===== src/rtl/freq_meter.sv =====
// freq_meter: measures the period and active-level duration of a periodic input in Clk cycles.
//
// One measurement is reported per input period with a single-cycle Valid strobe. If no active
// edge arrives for TIMEOUT cycles the sticky Timeout flag is raised and the block re-arms on
// the next active edge. All state changes on the falling edge of Clk; Rst_n is synchronous.
//
// Build option:
//   FREQ_METER_SYNC_EN  defined   -> two-flop synchronizer on Sig (3-cycle latency)
//                       undefined -> single input register (2-cycle latency), for Sig on Clk
//
// Parameters:
//   CNT_SIZE   width of the period/high-time counters and outputs
//   TIMEOUT    cycles without an active edge before Timeout (must be < 2**CNT_SIZE)
//   POLARITY   active level of Sig; the active edge is the transition to this level
//
// Ports:
//   Clk        clock, logic updates on the falling edge
//   Rst_n      synchronous active-low reset
//   Sig        signal under measurement
//   Period     last measured period in cycles
//   High_time  last measured active-level duration in cycles
//   Valid      one-cycle strobe when Period/High_time update
//   Timeout    sticky no-signal flag, cleared by the next measurement

module freq_meter #(
  parameter int unsigned CNT_SIZE = 16,
  parameter int unsigned TIMEOUT  = 50000,
  parameter bit          POLARITY = 1'b1
) (
  input  logic                Clk,
  input  logic                Rst_n,
  input  logic                Sig,
  output logic [CNT_SIZE-1:0] Period,
  output logic [CNT_SIZE-1:0] High_time,
  output logic                Valid,
  output logic                Timeout
);

  localparam logic                IdleLevel  = ~POLARITY;
  localparam logic [CNT_SIZE-1:0] CntOne     = CNT_SIZE'(1);
  localparam logic [CNT_SIZE-1:0] CntMax     = '1;
  localparam logic [CNT_SIZE-1:0] TimeoutVal = CNT_SIZE'(TIMEOUT);

  typedef enum logic {
    StWaitEdge,
    StMeasure
  } state_e;

  state_e state_q, state_d;

  logic                s_q;       // conditioned copy of Sig
  logic                s_d_q;     // s_q delayed by one cycle
  logic                edge_det;
  logic                s_active;

  logic [CNT_SIZE-1:0] p_cnt_q, p_cnt_d;
  logic [CNT_SIZE-1:0] h_cnt_q, h_cnt_d;
  logic [CNT_SIZE-1:0] period_q, period_d;
  logic [CNT_SIZE-1:0] high_q, high_d;
  logic                valid_q, valid_d;
  logic                timeout_q, timeout_d;

  function automatic logic [CNT_SIZE-1:0] sat_inc(input logic [CNT_SIZE-1:0] v);
    return (v == CntMax) ? v : v + CntOne;
  endfunction

  // ---------------------------------------------------------------------------
  // Input conditioning. Reset values sit at the idle level so that leaving
  // reset never fabricates an edge unless Sig really is at the active level.
  // ---------------------------------------------------------------------------
`ifdef FREQ_METER_SYNC_EN
  logic sync_q;

  always_ff @(negedge Clk) begin
    if (!Rst_n) begin
      sync_q <= IdleLevel;
      s_q    <= IdleLevel;
    end else begin
      sync_q <= Sig;
      s_q    <= sync_q;
    end
  end
`else
  always_ff @(negedge Clk) begin
    if (!Rst_n) begin
      s_q <= IdleLevel;
    end else begin
      s_q <= Sig;
    end
  end
`endif

  always_ff @(negedge Clk) begin
    if (!Rst_n) begin
      s_d_q <= IdleLevel;
    end else begin
      s_d_q <= s_q;
    end
  end

  assign s_active = (s_q == POLARITY);
  assign edge_det = s_active && (s_d_q != POLARITY);

  // ---------------------------------------------------------------------------
  // FSM state register
  // ---------------------------------------------------------------------------
  always_ff @(negedge Clk) begin
    if (!Rst_n) begin
      state_q <= StWaitEdge;
    end else begin
      state_q <= state_d;
    end
  end

  // ---------------------------------------------------------------------------
  // Next-state and datapath logic
  // ---------------------------------------------------------------------------
  always_comb begin
    state_d   = state_q;
    p_cnt_d   = p_cnt_q;
    h_cnt_d   = h_cnt_q;
    period_d  = period_q;
    high_d    = high_q;
    valid_d   = 1'b0;
    timeout_d = timeout_q;

    unique case (state_q)
      StWaitEdge: begin
        p_cnt_d = '0;
        h_cnt_d = '0;
        // The arming edge starts a measurement but reports nothing.
        if (edge_det) begin
          p_cnt_d = CntOne;
          h_cnt_d = CntOne;
          state_d = StMeasure;
        end
      end

      StMeasure: begin
        if (edge_det) begin
          // Edge takes priority over a coinciding timeout, so a period of
          // exactly TIMEOUT cycles is still measured.
          period_d  = p_cnt_q;
          high_d    = h_cnt_q;
          valid_d   = 1'b1;
          timeout_d = 1'b0;
          p_cnt_d   = CntOne;
          h_cnt_d   = CntOne;
        end else if (p_cnt_q == TimeoutVal) begin
          // Partial counts are dropped; the last reported values stay visible.
          timeout_d = 1'b1;
          p_cnt_d   = '0;
          h_cnt_d   = '0;
          state_d   = StWaitEdge;
        end else begin
          p_cnt_d = sat_inc(p_cnt_q);
          if (s_active) begin
            h_cnt_d = sat_inc(h_cnt_q);
          end
        end
      end

      default: begin
        state_d = StWaitEdge;
      end
    endcase
  end

  always_ff @(negedge Clk) begin
    if (!Rst_n) begin
      p_cnt_q   <= '0;
      h_cnt_q   <= '0;
      period_q  <= '0;
      high_q    <= '0;
      valid_q   <= 1'b0;
      timeout_q <= 1'b0;
    end else begin
      p_cnt_q   <= p_cnt_d;
      h_cnt_q   <= h_cnt_d;
      period_q  <= period_d;
      high_q    <= high_d;
      valid_q   <= valid_d;
      timeout_q <= timeout_d;
    end
  end

  assign Period    = period_q;
  assign High_time = high_q;
  assign Valid     = valid_q;
  assign Timeout   = timeout_q;

endmodule


===== config.mk =====
export PLATFORM = ihp-sg13g2
export DESIGN_NAME = freq_meter
export DESIGN_NICKNAME = d
export VERILOG_FILES = /design/src/rtl/freq_meter.sv
export SDC_FILE = /design/constraint.sdc
export NUM_CORES = 1
export LEC_CHECK = 0
export BUFFER_PORTS_ARGS = -buffer_cell sg13g2_buf_4
export CAP_MARGIN = 25
export CORE_AREA = 24 24 122 125
export CTS_CLUSTER_SIZE = 5
export DETAILED_ROUTE_END_ITERATION = 10
export DIE_AREA = 0 0 146 149
export PLACE_DENSITY = 0.87
export SETUP_SLACK_MARGIN = 0.4
export SYNTH_ARGS = -nofsm -noshare
export SYNTH_HDL_FRONTEND = slang
export SYNTH_SLANG_ARGS = --single-unit

===== constraint.sdc =====
create_clock -name Clk -period 3.1 [get_ports Clk]
set_input_delay 0.31 -clock Clk [delete_from_list [all_inputs] [get_ports Clk]]
set_output_delay 0.31 -clock Clk [all_outputs]
set_load 0.02 [all_outputs]

* After elaboration in Yosys (flattened, before gate mapping)
Index checks and enable logic that the tools add are counted.
** Storage, ports and cells
- Bits in read-only memories :: 0
- Output and inout port bits :: 34
- RAM bits :: 0
- Memories :: 0
- Register bits :: 69
- Latch bits :: 0
- Input bits :: 3
- Word-level logic and storage cells :: 41
** Operators by class
- $mul :: 0
- Multiplexer cells :: 16
- Reduce and logical (&&, ||, !) cells :: 6
- Bitwise gates (word level) :: 2
- $add $sub $neg :: 2
- Shift-type cells :: 0
- $lt $le $gt $ge :: 0
- Div/mod/pow operators :: 0
- Equality and inequality tests :: 6
** Operator list (number)
- $mux 16 :: 7
- $pmux 16 s2 :: 2
- $eq 16x16->1 const B :: 3
- $add 16x1->16 const B :: 2
- $ne 4x4->1 const B :: 2
- $reduce_and 2->1 :: 4
- $mux 1 :: 6
- $ne 4x1->1 const B :: 1
- $not 1->1 :: 2
- $pmux 1 s2 :: 1
- $reduce_bool 2->1 :: 1
- $logic_and 1x1->1 :: 1

* Longest topological paths before layout
Gate-level depths: netlist (run 1).
- Depth in word-level cells :: 6
- Gate-level depth with buffers :: 7
- Gate-level depth less buffers :: 5

==> results of run 1 <==
final timing paths:
| kind | start | endpoint | slack (ns) | depth (start not counted) |
|---|---|---|---|---|
| worst max-delay path | Period[0]$_SDFFE_NN0P_ | Period[0] | 0.59 | 1 |
| worst min-delay path | Timeout$_SDFFE_NN0P_ | Timeout$_SDFFE_NN0P_ | 0.30 | 2 |
| worst max register to register | p_cnt_q[10]$_SDFFE_NN0P_ | p_cnt_q[14]$_SDFFE_NN0P_ | 1.53 | 5 |
| worst min register to register | Timeout$_SDFFE_NN0P_ | Timeout$_SDFFE_NN0P_ | 0.30 | 2 |
routing by layer:
layer | vias to the layer above | wire length, µm | GRT usage [%]
Metal5 | - | 0 | 0
Metal4 | 0 | 436 | 0.129
Metal3 | 75 | 4280 | 10.1
Metal2 | 1163 | 5530 | 18.4
Metal1 | 1467 | - | -
cell usage in the layout (no fill, tap or decap), drive strengths merged:
cell type and count:
or3 5, nor2 22, nand2b 2, and3 9, or4 2, nor3 6, xnor2 4, or2 1
a22oi 32, nor2b 3, nand2 12, tiehi 69, nor4 3, dfrbpq 69, o21ai 17, a21oi 17
nand3 7, a221oi 2, buf 68, and2 16, and4 10, xor2 11, inv 120, nand4 9
flip-flops by register name (all words and copies together), names as in the netlist:
signal,count
Valid,1
s_active,1
s_d_q,1
High_time,16
Timeout,1
state_q,1
Period,16
p_cnt_q,16
h_cnt_q,16
final cells by class:
class	count	area share (%)
Clock inverter	80	5.79
Multi-Input combinational cell	190	26.1
Clock buffer	17	5.21
Tie cell	69	6.66
Inverter	40	2.89
Timing Repair Buffer	51	8.39
Sequential cell	69	44.9
power breakdown:
part           internal [W]  switching [W]
clock              0.000470       0.000383
sequential          0.00121     0.00000287
combinational    0.00000780      0.0000273
worst reg2reg max path, delay by kind of cell, from the launching register on:
| family | cells | stage delay [ns] |
|---|---|---|
| compound gates | 1 | 0.07 |
| flops | 1 | 0.27 |
| simple gates | 4 | 1.09 |
Yosys cell counts:
cell type	count	area, µm²
nor2b_1	3	27.2
inv_1	41	223
buf_8	2	47.2
xnor2_1	4	58.1
tiehi	1	7.26
xor2_1	11	160
nand3_1	7	63.5
and4_1	10	145
buf_2	3	27.2
nor4_2	1	21.8
nor3_1	6	54.4
buf_4	1	14.5
nand2b_1	2	18.1
a221oi_1	2	29.0
nand4_1	9	98.0
a22oi_1	32	347
o21ai_1	17	154
nor2_1	22	160
and2_1	16	145
nor4_1	2	21.8
or4_1	2	29.0
a21oi_1	17	154
and3_1	9	114
dfrbpq_1	69	3380
or2_1	1	9.07
buf_1	7	50.8
nand2_2	1	10.9
or3_1	5	63.5
nand2_1	11	79.8
cell families (layout without fill, tap and decap cells):
kind of cell	Yosys count	after routing	synth area share [%]
AO/OA/AOI/OAI	68	68	12.0
other	1	69	0.127
AND/OR/NAND/NOR	107	107	18.6
buffers and inverters	54	188	6.35
XOR/XNOR	15	15	3.81
flip-flops	69	69	59.2
through the flow:
stage / cells / utilization (%)
floorplan: 382 / -
global placement: 420 / 69.6
detailed placement: 420 / 69.6
CTS: 516 / 78.2
global route: 516 / 78.2
finish: 516 / 78.2
==> impl_metrics.tcl, run 1 <==
set metrics [dict create \
    run_status "finished, violations left" \
    failed_checks "fanout limit" \
    register_area_um2 3380 \
    timing.critical_path.cells "buf_4" \
    post-layout-total-power_w 0.00210 \
    synth.ff_latch_count 69 \
    power.density_nw_per_um2 279 \
    placement.cell_area_um2 6700 \
    rsz_0062_raised_after_global_routing "no" \
    cts.clk_slew.worst_paths_ns 0.04 \
    wire_length_of_the_first_global_routing_pass_um 16900 \
    cts.root.buffer_cell "buf_4" \
    hold_viol 0 \
    drc 0 \
    worst_ir_drop_vdd_mv 4.02 \
    antenna_found_initial 0 \
    tightest_slew_ns 0.413 \
    synthesis.area_um2 5720 \
    grt_start_max_net_pins 17 \
    avgSynthCellArea_um2 18.2 \
    post_cts_resized 0 \
    ioPinCount 37 \
    synthCells 314 \
    postRouteWirelength_um 10200 \
    critical_path.top_delay_family "flip-flops" \
    routed_wl_per_cell_um 19.9 \
    routed-via-count 2705 \
    design.final.nets 510 \
    drt_first_pass_iters 5 \
    pins_over_their_fanout_limit 1 \
    cts_hold_buf 0 \
    cts_inserted_buffers 17 \
    timing.clock.skew_ns 0.0148 \
    clock_tree.htree_level_count 4 \
    max_stage_delay_ns 0.20 \
    finalWeightedCongestion 0.488 \
    die_area_um2 21800 \
    grt_pass1_vias 2721 \
    die_w_um 146 \
    part_of_the_yosys_area_used_for_sequential_elements_pct 59.2 \
    antenna_left 0 \
    final.setup.tns_ns 0 \
    initial_utilization_pct 59.4 \
    cp_data_required_time_ns 2.79 \
    final.setup.worst_slack_ns 0.591 \
    routed_via_density 5.24 \
    chipHeight_um 149 \
    final_design_area_no_fill_um2 7520 \
    area_growth_pct 31.6 \
    drtIter0Drc 232 \
    multi_input_area_um2 1960 \
    worstPathBufferInverterCount 1 \
    crit_path_top_delay_cell "dfrbpq_1" \
    endpoint_kind "output port" \
    floorplan.core_area_um2 9620 \
    worstSetupPathType "flip-flop to output port" \
    min-delay-path-class "flip-flop to flip-flop" \
    max_cap_violations 0 \
    p_leak_nw 180 \
    layout-drive-gt1-share_pct 10.7 \
    finalSetupViolCount 0 \
    max_slew_violation_total_from_the_final_report 0 \
    startpoint_type "flip-flop" \
    critical_path_arrival_ns 2.20 \
    yosys_warns 1 \
    hold_ws_ns 0.295 \
    clkSinkCount 69 \
    grt.total_usage_pct 6.89 \
    clk-insertion-delay-late_ns 0.33 \
    tap-cell-count 0 \
    antenna_cells 0 \
    tritoncts "done" \
    port_buffers 36 \
    post-dp-hpwl_um 7190 \
    synth_cell_types 29 \
    pre_cts_ws_ns 0.268 \
    cts_buffer_depth 2 \
    max-slew-margin-rel_pct 83.5 \
    maximum_fanout_along_the_worst_path 2 \
    placement_rows 26 \
    fillers 387 \
    gr-total-overflow 0 \
    cts.repair_timing.setup_buffer_count 0 \
]
Power figures use the tool's default switching activity.
==> run 2: changes to the inputs <==
--- a/config.mk
+++ b/config.mk
@@ -7,11 +7,11 @@
 export LEC_CHECK = 0
 export BUFFER_PORTS_ARGS = -buffer_cell sg13g2_buf_4
 export CAP_MARGIN = 25
-export CORE_AREA = 24 24 122 125
+export CORE_AREA = 24 24 126 129
 export CTS_CLUSTER_SIZE = 5
 export DETAILED_ROUTE_END_ITERATION = 10
-export DIE_AREA = 0 0 146 149
-export PLACE_DENSITY = 0.87
+export DIE_AREA = 0 0 150 153
+export PLACE_DENSITY = 0.81
 export SETUP_SLACK_MARGIN = 0.4
 export SYNTH_ARGS = -nofsm -noshare
 export SYNTH_HDL_FRONTEND = slang
==> constraint.sdc (replaced) <==
create_clock -name Clk -period 2.35 [get_ports Clk]
set_input_delay 0.235 -clock Clk [delete_from_list [all_inputs] [get_ports Clk]]
set_output_delay 0.235 -clock Clk [all_outputs]
set_load 0.02 [all_outputs]
==> run 2 against run 1 <==
Net effect: the run still ends with fanout limit unresolved; worst hold slack improved by 0.018 ns; die area increased by 5.5%; via count increased by 5.7%; final area increased by 8.7%; register-to-register slack got worse by 0.74 ns; clock-buffer cell count unchanged; critical path type unchanged; critical endpoint is now High_time[2]; largest power group unchanged; highest routed layer unchanged.
==> impl_metrics.tcl, run 2 (same netlist as run 1, synthesis figures left out) <==
set metrics [dict create \
    hold_ws_ns 0.313 \
    crit_path_top_delay_cell "dfrbpq_2" \
    layout-drive-gt1-share_pct 17.6 \
    endpoint_kind "output port" \
    timing.clock.skew_ns 0.0111 \
    final.setup.tns_ns 0 \
    tightest_slew_ns 0.391 \
    failed_checks "fanout limit" \
    tritoncts "done" \
    whs_path_depth 2 \
    final.setup.worst_slack_ns 0.329 \
    worst_ir_drop_vdd_mv 3.72 \
    antenna_cells 0 \
    gr-total-overflow 0 \
    timing.critical_path.cells "buf_8" \
    die_w_um 150 \
    area_growth_pct 43.1 \
    reg2regPathDepth 6 \
    worstPathBufferInverterCount 1 \
    setup.reg_to_reg.worst_slack_ns 0.79 \
    finalWeightedCongestion 0.460 \
    metal4RoutedLength_um 574 \
    power.internal_w 0.00223 \
    antenna_left 0 \
    port_buffers 36 \
    power.switching_fraction_pct 20.2 \
    routed_via_density 5.20 \
    startpoint_type "flip-flop" \
    initial_utilization_pct 55.0 \
    placement_rows 27 \
    antenna_found_initial 0 \
    rsz_0062_raised_after_global_routing "yes" \
    layout.cells.most_common "inv_1" \
    relative_contribution_of_combinational_cells_to_total_power_pct 1.9 \
    cts_buffer_depth 2 \
    drtIter0Drc 204 \
    final-instance-count-excl-fill 550 \
    routed-via-count 2858 \
    cts_inserted_buffers 17 \
    metal3RoutedLength_um 4170 \
    drc 0 \
    grt_start_max_net_pins 17 \
    run_status "finished, violations left" \
    max_slew_violation_total_from_the_final_report 0 \
    fillers 428 \
    power.density_nw_per_um2 342 \
    cp_data_required_time_ns 2.12 \
    grt.total_usage_pct 6.94 \
    top_layer_used "Metal4" \
    routed_wl_per_cell_um 20.2 \
    max-slew-margin-rel_pct 84.4 \
    design.final.nets 544 \
    layout_common_cells "inv_1, tiehi, buf_8, buf_1, dfrbpq_1" \
    maximum_fanout_along_the_worst_path 2 \
    max_stage_delay_ns 0.20 \
    post_place_cells 421 \
    min-delay-path-class "flip-flop to flip-flop" \
    power.net_switching_w 0.000564 \
    clkSinkCount 69 \
    grt_pass1_vias 2814 \
    floorplan.core_area_um2 10400 \
    pins_over_their_fanout_limit 1 \
    post-dp-hpwl_um 7050 \
    clk-insertion-delay-late_ns 0.33 \
    worstSetupPathDepth 1 \
    pre_cts_ws_ns 0.0796 \
    max_cap_violations 0 \
    clock_power_share_pct 40.8 \
    post-route-util_pct 78.7 \
    seq_power_share_pct 57.4 \
    p_leak_nw 202 \
    finalSetupViolCount 0 \
    drt_first_pass_iters 4 \
    chipHeight_um 153 \
    wire_length_of_the_first_global_routing_pass_um 17700 \
    hold_viol 0 \
    tap-cell-count 0 \
    cts.clk_slew.worst_paths_ns 0.03 \
    worstSetupPathType "flip-flop to output port" \
    critical_path_arrival_ns 1.79 \
    wl_metal2_um 6360 \
    cts.root.buffer_cell "buf_4" \
    ioPinCount 37 \
    postRouteWirelength_um 11100 \
    clock_tree.htree_level_count 4 \
    critical_path.top_delay_family "flip-flops" \
    die_area_um2 23000 \
]
==> run 2: cell types whose count changed in the layout (fill, tap and decap cells not counted), sizes merged <==
cell / before / now
buf: 68 / 102
==> run 2: area by class of cell <==
type                            instances  area [µm²]  share of cell area (%)
Inverter                               40         218                    2.66
Multi-Input combinational cell        190        1980                    24.2
Tie cell                               69         501                    6.12
Clock buffer                           17         392                    4.79
Clock inverter                         80         435                    5.33
Sequential cell                        69        3440                    42.1
Timing Repair Buffer                   85        1210                    14.8
==> run 2: final timing paths <==
| kind | startpoint | endpoint |
|---|---|---|
| worst max-delay path | High_time[2]$_SDFFE_NN0P_ | High_time[2] |
| worst min-delay path | Period[10]$_SDFFE_NN0P_ | Period[10]$_SDFFE_NN0P_ |
| worst max register to register | h_cnt_q[0]$_SDFFE_NN0P_ | h_cnt_q[1]$_SDFFE_NN0P_ |
| worst min register to register | Period[10]$_SDFFE_NN0P_ | Period[10]$_SDFFE_NN0P_ |
==> run 2: metrics by stage <==
stage / instance area [µm²] / total power, W
floorplan: 6240 / 0.00178
global placement: 6730 / 0.00179
detailed placement: 6730 / 0.00179
CTS: 8080 / 0.00279
global route: 8180 / 0.00292
finish: 8180 / 0.00280
==> run 2: power by group through the flow <==
stage               sequential [W]  clock (W)  combinational, W
floorplan                  0.00161   0.000127         0.0000351
global placement           0.00162   0.000127         0.0000439
detailed placement         0.00162   0.000127         0.0000450
CTS                        0.00160    0.00114         0.0000459
global route               0.00160    0.00126         0.0000580
finish                     0.00161    0.00114         0.0000518
==> run 2: timing repair <==
item | 4_1_cts | 5_1_grt
setup buffers | 23 | 10
resized for setup | 67 | 2
hold buffers | 0 | 0
setup endpoints to repair | 34 | 43
==> run 2: per-layer routing <==
metal	vias to the layer above	GRT usage, %
Metal5	-	0
Metal3	81	9.67
Metal4	0	0
Metal1	1538	-
Metal2	1239	19.1
==> run 2: worst min-delay path, cell delays in order (launching register included) <==
cell	delay, ns
dfrbpq_2	0.19
a22oi_1	0.06
inv_1	0.03
==> run 3: changes to the inputs <==
==> config.mk (replaced) <==
export PLATFORM = ihp-sg13g2
export DESIGN_NAME = freq_meter
export DESIGN_NICKNAME = d
export VERILOG_FILES = /design/src/rtl/freq_meter.sv
export SDC_FILE = /design/constraint.sdc
export NUM_CORES = 1
export LEC_CHECK = 0
export CAP_MARGIN = 25
export CORE_AREA = 24 24 122 125
export CTS_CLUSTER_SIZE = 5
export DETAILED_ROUTE_END_ITERATION = 10
export DIE_AREA = 0 0 146 149
export DONT_BUFFER_PORTS = 1
export PLACE_DENSITY = 0.82
export SETUP_SLACK_MARGIN = 0.4
export SYNTH_ARGS = -nofsm -noshare
export SYNTH_HDL_FRONTEND = slang
export SYNTH_SLANG_ARGS = --single-unit
==> run 3 against run 2 <==
Net effect: the run still ends with fanout limit unresolved; clock-buffer cell count unchanged; critical path depth decreased by 1; via count decreased by 8.4%; largest cell class unchanged; worst hold slack got worse by 0.0064 ns; first-iteration DRC count increased by 25%; setup slack improved by 0.049 ns.
==> impl_metrics.tcl, run 3 (same netlist as run 1, synthesis figures left out) <==
set metrics [dict create \
    failed_checks "fanout limit" \
    antenna_left 0 \
    startpoint_type "flip-flop" \
    port_buffers 0 \
    run_status "finished, violations left" \
    floorplan.core_area_um2 9620 \
    hold_viol 0 \
    reg2reg_to "p_cnt_q[9]$_SDFFE_NN0P_" \
    final.setup.tns_ns 0 \
    drt_first_pass_iters 4 \
    finalWeightedCongestion 0.486 \
    tap-cell-count 0 \
    chipHeight_um 149 \
    placement_rows 26 \
    drc 0 \
    post-dp-hpwl_um 7300 \
    worst_ir_drop_vdd_mv 5.01 \
    timing.hold.worst_endpoint "h_cnt_q[15]$_SDFFE_NN0P_" \
    layout-drive-gt1-share_pct 11.9 \
    whs_path_depth 2 \
    drtIter0Drc 254 \
    routed_wl_per_cell_um 21.8 \
    timing.hold.worst.start "h_cnt_q[15]$_SDFFE_NN0P_" \
    cts_inserted_buffers 17 \
    post_place_cells 385 \
    post-layout-total-power_w 0.00278 \
    max_cap_violations 0 \
    max_slew_violation_total_from_the_final_report 0 \
    min-delay-path-class "flip-flop to flip-flop" \
    start_of_the_worst_register_to_register_path "p_cnt_q[10]$_SDFFE_NN0P_" \
    grt_start_max_net_pins 17 \
    cts.clk_slew.worst_paths_ns 0.04 \
    endpoint_kind "output port" \
    p_leak_nw 193 \
    routed-via-count 2617 \
    layout_common_cells "inv_1, tiehi, dfrbpq_1, dfrbpq_2, a22oi_1" \
    clkSinkCount 69 \
    reg2regPathDepth 5 \
    critical_path_arrival_ns 1.74 \
    tritoncts "done" \
    antenna_found_initial 0 \
    die_area_um2 21800 \
    rsz_0062_raised_after_global_routing "yes" \
    clk-insertion-delay-late_ns 0.34 \
    pins_over_their_fanout_limit 1 \
    cts_hold_buf 0 \
    cts.root.buffer_cell "buf_4" \
    design.final.nets 475 \
    gr-total-overflow 0 \
    clock_tree.htree_level_count 4 \
    timing.clock.skew_ns 0.0156 \
    setup.reg_to_reg.worst_slack_ns 0.73 \
    worstSetupPathType "flip-flop to output port" \
    power.density_nw_per_um2 393 \
    layout.cells.most_common "inv_1" \
    cts_buffer_depth 2 \
    ioPinCount 37 \
    antenna_cells 0 \
    tightest_slew_ns 0.408 \
    area_growth_pct 24.0 \
    grt.total_usage_pct 7.01 \
    grt_pass1_vias 2543 \
    postRouteWirelength_um 10500 \
    initial_utilization_pct 59.4 \
    final-instance-count-excl-fill 481 \
    maximum_fanout_along_the_worst_path 2 \
    finalSetupViolCount 0 \
    die_w_um 146 \
    fillers 437 \
    max-slew-margin-rel_pct 83.7 \
    wire_length_of_the_first_global_routing_pass_um 16800 \
    cp_data_required_time_ns 2.12 \
    routed_via_density 5.44 \
]
-- run 3: cell types whose count changed in the layout (fill, tap and decap cells not counted), sizes merged --
cell	before	now
buf	102	33
-- run 3: metal layers --
layer | routed length [µm] | up-vias | global-route usage (%)
Metal3 | 4230 | 46 | 10.2
Metal2 | 6050 | 1171 | 18.9
Metal1 | - | 1400 | -
Metal5 | 0 | - | 0
Metal4 | 212 | 0 | 0.129
-- run 3: power by group --
group / internal, W / switching [W]
sequential: 0.00160 / 0.00000493
combinational: 0.00000875 / 0.0000365
clock: 0.000620 / 0.000512
total: 0.00223 / 0.000553
-- run 3: metrics by stage --
stage / hold slack, ns / util [%] / setup slack, ns / area (µm²)
floorplan: 0.272 / - / 0.389 / 6240
global placement: 0.290 / 64.4 / 0.239 / 6200
detailed placement: 0.300 / 64.4 / 0.228 / 6200
CTS: 0.307 / 73.6 / 0.368 / 7090
global route: 0.332 / 73.6 / 0.323 / 7090
finish: 0.307 / 73.6 / 0.378 / 7090
-- run 3: worst max path at each step --
| stage | start | endpoint | slack [ns] | cells past startpoint |
|---|---|---|---|---|
| after floorplan | Rst_n | h_cnt_q[1]$_SDFFE_NN0P_ | 0.39 | 5 |
| after global placement | Rst_n | Period[4]$_SDFFE_NN0P_ | 0.24 | 5 |
| after detailed placement | Rst_n | Period[5]$_SDFFE_NN0P_ | 0.23 | 5 |
| after CTS | High_time[4]$_SDFFE_NN0P_ | High_time[4] | 0.37 | 0 |
| after global routing | High_time[12]$_SDFFE_NN0P_ | High_time[12] | 0.32 | 0 |
| final | High_time[12]$_SDFFE_NN0P_ | High_time[12] | 0.38 | 0 |
-- run 3: repair_timing --
item | in CTS | in global routing
setup buffers | 0 | 0
resized for setup | 34 | 0
gates cloned | 0 | 0
endpoints found under the setup margin | 34 | 34
-- run 3: cell type report --
class / count / area, µm² / share of cell area [%]
Multi-Input combinational cell: 190 / 1980 / 28.0
Clock inverter: 80 / 435 / 6.15
Clock buffer: 17 / 392 / 5.53
Timing Repair Buffer: 16 / 116 / 1.64
Tie cell: 69 / 501 / 7.07
Inverter: 40 / 218 / 3.07
Sequential cell: 69 / 3440 / 48.6
